===== src/rtl/pc_fetch_if.sv =====
// pc_fetch_if: fetch-sequencer bundle (imem req/ack, decode valid/ready, branch resolution, link write, stats)
interface pc_fetch_if #(
  parameter int PC_W    = 32,
  parameter int INSTR_W = 32
);
  logic               imem_req;
  logic [PC_W-1:0]    imem_addr;
  logic               imem_ack;
  logic [INSTR_W-1:0] imem_rdata;
  logic               instr_valid;
  logic               instr_ready;
  logic [INSTR_W-1:0] instr_out;
  logic [PC_W-1:0]    instr_pc;
  logic               br_valid;
  logic               do_branch;
  logic               br_sel_reg;
  logic [PC_W-1:0]    br_imm_target;
  logic [PC_W-1:0]    br_reg_target;
  logic               br_link;
  logic [PC_W-1:0]    br_pc;
  logic               link_we;
  logic [PC_W-1:0]    link_addr;
  logic [31:0]        taken_cnt;
  modport master (
    output imem_req, imem_addr, instr_valid, instr_out, instr_pc, link_we, link_addr, taken_cnt,
    input  imem_ack, imem_rdata, instr_ready, br_valid, do_branch, br_sel_reg,
           br_imm_target, br_reg_target, br_link, br_pc
  );
  modport slave (
    input  imem_req, imem_addr, instr_valid, instr_out, instr_pc, link_we, link_addr, taken_cnt,
    output imem_ack, imem_rdata, instr_ready, br_valid, do_branch, br_sel_reg,
           br_imm_target, br_reg_target, br_link, br_pc
  );
endinterface


===== src/rtl/pc_fetch_sequencer.sv =====
// pc_fetch_sequencer: KGP-RISC PC holder, imem fetch sequencer, branch redirect and bl link write.
// Define BRANCH_STATS_EN to build the taken-branch counter; otherwise taken_cnt is tied to 0.
module pc_fetch_sequencer #(
  parameter int              PC_W     = 32,
  parameter int              INSTR_W  = 32,
  parameter logic [PC_W-1:0] RESET_PC = '0
) (
  input logic       clk,
  input logic       rst,
  pc_fetch_if.master bus
);
  localparam logic [1:0] S_REQ    = 2'd0;
  localparam logic [1:0] S_HOLD   = 2'd1;
  localparam logic [1:0] S_SQUASH = 2'd2;
  logic [1:0]         state_q, state_d;
  logic [PC_W-1:0]    pc_q, pc_d, addr_q, addr_d, ipc_q, ipc_d, laddr_q, laddr_d;
  logic [INSTR_W-1:0] instr_q, instr_d;
  logic               link_q, link_d, taken;
  logic [PC_W-1:0]    target;
  assign taken   = bus.br_valid & bus.do_branch;
  assign target  = (bus.br_sel_reg ? bus.br_reg_target : bus.br_imm_target) & ~PC_W'(3);
  assign link_d  = taken & bus.br_link;
  assign laddr_d = bus.br_pc + PC_W'(4);
  always_comb begin
    state_d = state_q;
    pc_d    = pc_q;
    addr_d  = addr_q;
    instr_d = instr_q;
    ipc_d   = ipc_q;
    if (state_q == S_REQ) begin
      if (taken) begin
        pc_d    = target;
        addr_d  = pc_q;
        state_d = bus.imem_ack ? S_REQ : S_SQUASH;
      end else if (bus.imem_ack) begin
        instr_d = bus.imem_rdata;
        ipc_d   = pc_q;
        state_d = S_HOLD;
      end
    end else if (state_q == S_HOLD) begin
      if (taken || bus.instr_ready) begin
        pc_d    = taken ? target : pc_q + PC_W'(4);
        state_d = S_REQ;
      end
    end else begin
      pc_d    = taken ? target : pc_q;
      state_d = bus.imem_ack ? S_REQ : S_SQUASH;
    end
  end
  always_ff @(posedge clk) begin
    if (rst) begin
      state_q <= S_REQ;
      pc_q    <= RESET_PC;
      addr_q  <= RESET_PC;
      instr_q <= '0;
      ipc_q   <= '0;
      link_q  <= 1'b0;
      laddr_q <= '0;
    end else begin
      state_q <= state_d;
      pc_q    <= pc_d;
      addr_q  <= addr_d;
      instr_q <= instr_d;
      ipc_q   <= ipc_d;
      link_q  <= link_d;
      laddr_q <= laddr_d;
    end
  end
  // a squashed request keeps its original address until the memory acks it
  assign bus.imem_req    = ~rst & (state_q != S_HOLD);
  assign bus.imem_addr   = (state_q == S_SQUASH) ? addr_q : pc_q;
  assign bus.instr_valid = state_q == S_HOLD;
  assign bus.instr_out   = instr_q;
  assign bus.instr_pc    = ipc_q;
  assign bus.link_we     = link_q;
  assign bus.link_addr   = laddr_q;
`ifdef BRANCH_STATS_EN
  logic [31:0] cnt_q, cnt_d;
  assign cnt_d = taken ? cnt_q + 32'd1 : cnt_q;
  always_ff @(posedge clk) begin
    cnt_q <= rst ? 32'd0 : cnt_d;
  end
  assign bus.taken_cnt = cnt_q;
`else
  assign bus.taken_cnt = 32'd0;
`endif
endmodule


===== src/flat_wrapper.sv =====
// flat-port wrapper written by rule: the top's interface ports become plain ports
module pc_fetch_sequencer_flat 
#(
  parameter int              PC_W     = 32,
  parameter int              INSTR_W  = 32,
  parameter logic [PC_W-1:0] RESET_PC = '0
)
  (clk, rst, bus_imem_req, bus_imem_addr, bus_instr_valid, bus_instr_out, bus_instr_pc, bus_link_we, bus_link_addr, bus_taken_cnt, bus_imem_ack, bus_imem_rdata, bus_instr_ready, bus_br_valid, bus_do_branch, bus_br_sel_reg, bus_br_imm_target, bus_br_reg_target, bus_br_link, bus_br_pc);
  pc_fetch_if #(.PC_W(PC_W), .INSTR_W(INSTR_W)) bus_i ();
  input logic clk;
  input logic rst;
  output wire logic [$bits(bus_i.imem_req)-1:0] bus_imem_req;
  output wire logic [$bits(bus_i.imem_addr)-1:0] bus_imem_addr;
  output wire logic [$bits(bus_i.instr_valid)-1:0] bus_instr_valid;
  output wire logic [$bits(bus_i.instr_out)-1:0] bus_instr_out;
  output wire logic [$bits(bus_i.instr_pc)-1:0] bus_instr_pc;
  output wire logic [$bits(bus_i.link_we)-1:0] bus_link_we;
  output wire logic [$bits(bus_i.link_addr)-1:0] bus_link_addr;
  output wire logic [$bits(bus_i.taken_cnt)-1:0] bus_taken_cnt;
  input wire logic [$bits(bus_i.imem_ack)-1:0] bus_imem_ack;
  input wire logic [$bits(bus_i.imem_rdata)-1:0] bus_imem_rdata;
  input wire logic [$bits(bus_i.instr_ready)-1:0] bus_instr_ready;
  input wire logic [$bits(bus_i.br_valid)-1:0] bus_br_valid;
  input wire logic [$bits(bus_i.do_branch)-1:0] bus_do_branch;
  input wire logic [$bits(bus_i.br_sel_reg)-1:0] bus_br_sel_reg;
  input wire logic [$bits(bus_i.br_imm_target)-1:0] bus_br_imm_target;
  input wire logic [$bits(bus_i.br_reg_target)-1:0] bus_br_reg_target;
  input wire logic [$bits(bus_i.br_link)-1:0] bus_br_link;
  input wire logic [$bits(bus_i.br_pc)-1:0] bus_br_pc;
  assign bus_imem_req = bus_i.imem_req;
  assign bus_imem_addr = bus_i.imem_addr;
  assign bus_instr_valid = bus_i.instr_valid;
  assign bus_instr_out = bus_i.instr_out;
  assign bus_instr_pc = bus_i.instr_pc;
  assign bus_link_we = bus_i.link_we;
  assign bus_link_addr = bus_i.link_addr;
  assign bus_taken_cnt = bus_i.taken_cnt;
  assign bus_i.imem_ack = bus_imem_ack;
  assign bus_i.imem_rdata = bus_imem_rdata;
  assign bus_i.instr_ready = bus_instr_ready;
  assign bus_i.br_valid = bus_br_valid;
  assign bus_i.do_branch = bus_do_branch;
  assign bus_i.br_sel_reg = bus_br_sel_reg;
  assign bus_i.br_imm_target = bus_br_imm_target;
  assign bus_i.br_reg_target = bus_br_reg_target;
  assign bus_i.br_link = bus_br_link;
  assign bus_i.br_pc = bus_br_pc;
  pc_fetch_sequencer #(.PC_W(PC_W), .INSTR_W(INSTR_W), .RESET_PC(RESET_PC)) u_core (.clk(clk), .rst(rst), .bus(bus_i));
endmodule

===== config.mk =====
export PLATFORM = ihp-sg13g2
export DESIGN_NAME = pc_fetch_sequencer_flat
export DESIGN_NICKNAME = d
export VERILOG_FILES = /design/src/rtl/pc_fetch_if.sv /design/src/rtl/pc_fetch_sequencer.sv /design/src/flat_wrapper.sv
export SDC_FILE = /design/constraint.sdc
export NUM_CORES = 1
export LEC_CHECK = 0
export ABC_CLOCK_PERIOD_IN_PS = 1600
export BUFFER_PORTS_ARGS = -buffer_cell sg13g2_buf_1
export CAP_MARGIN = 20
export CORE_UTILIZATION = 53
export CTS_CLUSTER_SIZE = 7
export DETAILED_ROUTE_END_ITERATION = 16
export PLACE_DENSITY = 0.82
export SLEW_MARGIN = 20
export SYNTH_ARGS = -nofsm -noshare
export SYNTH_HDL_FRONTEND = slang
export SYNTH_SLANG_ARGS = --single-unit

===== constraint.sdc =====
create_clock -name clk -period 1.6 [get_ports clk]
set_clock_uncertainty 0.1 [all_clocks]
set_input_delay 0.16 -clock clk [delete_from_list [all_inputs] [get_ports clk]]
set_output_delay 0.16 -clock clk [all_outputs]
set_load 0.02 [all_outputs]

[After elaboration in Yosys (flattened, before gate mapping)]
Cells that the tools add are included.
Storage, ports and cells
  logic and storage cells: 37
  register bits after elaboration: 163
  bits of input ports: 136
  output and inout bits: 163
Cells by class
  add/sub/neg operators: 2
  reduce and logical (&&, ||, !) cells: 5
  mux-type cells: 13
  bitwise gates (word level): 5
  equal/unequal tests: 5
Operator list (count)
  $mux 32: 7
  $add 32x3->32 const B: 2
  $mux 2: 6
  $reduce_and 2->1: 2
  $and 1x1->1: 3
  $ne 3x1->1 const B: 1
  $ne 3x2->1 const B: 1
  $reduce_and 3->1: 1
  $eq 2x1->1 const B: 1
  $eq 2x2->1 const B: 1
  $logic_not 2->1: 1
  $ne 2x1->1 const B: 1
  $not 1->1: 2
  $logic_or 1x1->1: 1

[Logic depth before layout (Yosys ltp)]
  depth after elaboration: 5
  mapped depth: 8
  mapped depth without buffers: 4

[Worst setup path before layout]
No wires, ideal clock.
  kind: input -> register
  from: in bus_br_pc[2]
  to: reg u_core.laddr_q[26] (netlist: u_core.bus.link_addr[26])
  stages: 7
  slack: 0.327 ns
  data required time: 1.378 ns
  library setup time: 0.122 ns
  data arrival time: 1.052 ns
  path through: buf_4 > and4_1 > nand3_1 > buf_4 > buf_4 > nor4_1 > mux2_1
Between the ends
  word-level cells in the longest chain between the ends: 1
Ends and longest elaborated chain
  start, declared: line flat_wrapper.sv:29  | input wire logic [$bits(bus_i.br_pc)-1:0] bus_br_pc;
  $add 32x3->32: line pc_fetch_sequencer.sv:23  | assign laddr_d = bus.br_pc + PC_W'(4);
  end signal, assigned: line pc_fetch_sequencer.sv:66  | laddr_q <= laddr_d;
  end, declared: line pc_fetch_sequencer.sv:16  | logic [PC_W-1:0] pc_q, pc_d, addr_q, addr_d, ipc_q, ipc_d, laddr_q, laddr_d;
Every way passes these cells.
A chain may end at the register's enable or synchronous reset.

[Worst setup path in the final report]
  from: reg u_core.state_q[1]
  to: out bus_imem_addr[16]
Between the ends
  word-level cells in the longest chain between the ends: 2
Ends and longest elaborated chain
  start, declared: line pc_fetch_sequencer.sv:15  | logic [1:0] state_q, state_d;
  start signal, assigned: line pc_fetch_sequencer.sv:60  | state_q <= state_d;
  $eq 2x2->1: line pc_fetch_sequencer.sv:71  | assign bus.imem_addr = (state_q == S_SQUASH) ? addr_q : pc_q;
  $mux 32: line pc_fetch_sequencer.sv:71
  end, declared: line flat_wrapper.sv:13  | output wire logic [$bits(bus_i.imem_addr)-1:0] bus_imem_addr;
Every way passes these cells.

==> metrics.md <==
| Metric | Value |
|---|---|
| Run status | `complete, but fails checks` |
| Failing checks | `max-fanout violations` |
| CTS tree | `built` |
| Tcrit/Tclk final | `98.33%` |
| Worst-Margin Slew | `around 0.35 ns` |
| Total gr overflow | `0` |
| Final worst slack | `0.02664 ns` |
| Pwr Density | `497.0 nW/µm²` |
| PortBufs | `~260` |
| Clock buffer depth | `3` |
| Vias/cell | `between 5 and 6` |
| GP Congestion | `0.5682` |
| Top Family by Delay on Critical Path | `buffers and inverters` |
| Clk root buf | `buf_8` |
| Yosys warning count | `1` |
| Slew headroom | `a little under nine tenths` |
| Clock network power share | `a little under two fifths` |
| Startpoint Class | `flip-flop` |
| Post-synth top area share | `about 50%` |
| Sequential-to-total area share from yosys stat | `just under 50%` |
| Clock sink count | `approximately 160` |
| Net Switching | `around 2.2 mW` |
| Synth cell types | `33` |
| Int Power | `between 9 and 10 mW` |
| Crit Path Max Fanout | `8` |
| N_diodes | `0` |
| Most numerous cell in the Yosys netlist | `nand2_1` |
| Final Instance Area | `~23,000 µm²` |
| Worst path max stage delay | `0.19 ns` |
| Post-synth top cells | `nand2_1 (231), dfrbpq_1 (163), a21oi_1 (117)` |
| Vias in the first global route | `about 9,500` |
| Post-Syn Area per Cell | `between 15 and 20 µm²` |
| DRT antenna net count | `0` |
| Post-synthesis register bit count | `~160` |
| Slowest-stage cell, CP | `dfrbpq_2` |
| Crit Path Class | `flip-flop to primary output` |
| DIE AREA | `44,390 µm²` |
| Area delta synth->final | `40.92%` |
| Num tapcells | `0` |
| WHS | `0.01781 ns` |
| Core box area | `~30,000 µm²` |
| Buffers & Inverters on Critical Path | `5` |
| Switching part of the total power | `19.47%` |
| Arrival @ worst endpoint | `about 1.3 ns` |
| Starting Density | `between 50% and 60%` |
| Mapped Area | `approximately 16,000 µm²` |
| Number of H-tree levels | `5` |
| Power Total | `11.46 mW` |
| Worst-skew pair later-pin latency | `0.37 ns` |
| Leading area contributor after synthesis | `dfrbpq_1` |
| Cells after Synth | `between 1,000 and 1,500` |
| Final setup fails | `0` |
| # DRC | `0` |
| GRT Resource Usage Total | `13.95%` |
| Combinational power share | `10.6%` |
| Fin crit period | `around 1.6 ns` |
| First-pass GRT wire length | `around 70 mm` |
| Largest net degree at the start of global routing | `17` |
| Die height | `210.7 µm` |
| HPWL after DPL | `between 30 and 40 mm` |
| Fmax | `approximately 640 MHz` |
| Fin nets | `around 1,800` |
| RSZ-0062 raised after global routing | `true` |
| VDD IR-drop max | `about 14,000 µV` |
| DIE WIDTH | `210.7 µm` |
| CTS Buf Count | `a little under 50` |
| HP Class | `primary input to flip-flop` |
| Top cells by area, synth | `dfrbpq_1 (49%), nand2_1 (10%), a21oi_1 (6.5%), mux2_1 (5.4%), buf_1 (4.3%)` |
| Drt pass-1 iters | `5` |
| Post-DR wirelength/cell | `approximately 29 µm` |
| Final Max Tran Viols | `0` |
| Dpl cell area | `19,530 µm²` |
| Initial antenna violation count | `0` |
| Routed WL | `roughly 48 mm` |
| Ports | `~300` |
| Worst-path clk slew | `roughly 0.03 ns` |
| Worst path required time | `between 1 and 1.5 ns` |
| Detailed Route Iter0 Violations | `784` |
| Max-cap violations | `0` |
| Hold Vio Cnt, Final | `0` |
| Max-fanout violation count | `1` |
| Most used DFF post-synth | `dfrbpq_1` |
| CP Capture Type | `primary output` |
| Flop pwr share | `roughly half` |
| Pre-CTS WS | `slightly below 0.09 ns` |
| Critical-path cell list | `nor2b_2, buf_8, buf_16, buf_16, buf_8, nand2_2, o21ai_1, buf_2` |
| Share of layout cells above drive strength 1 | `under 10%` |
| Vias | `a little under 10,000` |
| Cell Rows | `46` |
| P_leak | `between 600 and 700 nW` |
[logic make-up (layout without fill, tap and decap cells)]
kind of cell	count (synthesis)	in the layout	share of synthesized area (%)
xor+xnor	18	18	1.597
flops	163	163	48.81
compound gates	178	178	10.80
simple gates	459	459	24.41
buf+inv	164	602	8.851
other cells	2	195	0.08873
mux	49	49	5.435
[worst reg2reg max path, stage by stage (launching register included)]
cell and delay (ns):
dfrbpq_1 0.24, nand4_1 0.22, buf_1 0.15, or4_1 0.33, o21ai_1 0.15, and3_1 0.15
[flip-flops by register name, summed over array words and instances, names as in the netlist]
signal                cells
u_core.addr_q            32
u_core.bus.instr_out     32
u_core.bus.instr_pc      32
u_core.bus.link_addr     32
u_core.bus.link_we        1
u_core.pc_q              32
u_core.state_q            2
[final cells by class]
| cell class | instances | area (µm²) |
|---|---|---|
| fill | 1258 | 7412 |
| inverter | 21 | 114.3 |
| multi-input combinational | 704 | 6933 |
| tie | 195 | 1415 |
| sequential | 163 | 7987 |
| clock inverter | 3 | 16.33 |
| timing repair buffer | 529 | 5082 |
| clock buffer | 49 | 1504 |
[layer usage]
layer | wire (µm) | up-vias | track usage [%]
Metal1 | - | 4676 | -
Metal2 | 25000 | 4558 | 38.40
Metal3 | 18190 | 640 | 18.33
Metal4 | 4479 | 16 | 1.567
Metal5 | 105 | - | 0
[per-stage QoR]
step                std cells  util (%)   TNS, ns
detailed placement       1497     64.12         0
finish                   1664     75.67         0
floorplan                1226         -         0
CTS                      1657     75.07         0
global route             1664     75.67  -0.08533
global placement         1496     64.09         0
[worst paths after layout]
| check | start | end | slack, ns | cells past startpoint |
|---|---|---|---|---|
| worst min-delay path | bus_br_imm_target[19] | u_core.pc_q[19]$_SDFFE_PP0P_ | 0.02 | 4 |
| worst min register to register | u_core.addr_q[8]$_SDFFE_PP0P_ | u_core.addr_q[8]$_SDFFE_PP0P_ | 0.20 | 2 |
| worst max-delay path | u_core.state_q[1]$_SDFFE_PP0P_ | bus_imem_addr[16] | 0.03 | 8 |
| worst max register to register | u_core.pc_q[17]$_SDFFE_PP0P_ | u_core.pc_q[23]$_SDFFE_PP0P_ | 0.14 | 5 |
[power by group through the flow]
stage          clock, mW  sequential [mW]  combinational [mW]
2_1_floorplan          0             5.91               0.586
3_3_place_gp           0             5.87               0.947
3_5_place_dp           0             5.88               0.966
4_1_cts             4.39             5.84                1.14
5_1_grt             4.60             5.85                1.31
6_report            4.40             5.84                1.22
[layout by cell type, fill, tap and decap left out, types with 2 or more instances in the layout]
master	count
nand2_1	229
buf_4	3
a22oi_1	4
dfrbpq_1	162
and3_1	5
xor2_1	4
buf_1	381
or3_1	4
buf_16	18
nand3b_1	5
o21ai_1	25
mux2_1	49
nor3_1	30
nand4_1	22
buf_2	27
nand3_1	31
nand2_2	2
tielo	32
nor4_1	30
or2_1	2
inv_1	24
nor2_1	44
a21o_1	16
xnor2_1	14
nor2b_1	16
tiehi	163
a21oi_1	117
a221oi_1	16
nor4_2	7
dlygate4sd3_1	110
and2_1	11
or4_1	2
and4_1	16
buf_8	39
[repair_timing]
action                                  CTS  global route
setup buffers                             0             5
resized for setup                        13            15
hold endpoints to repair                 86             2
hold buffers                            108             2
endpoints found under the setup margin   28            20
pin swaps                                 0             1
Note: power is estimated with default switching activity, not from simulation.
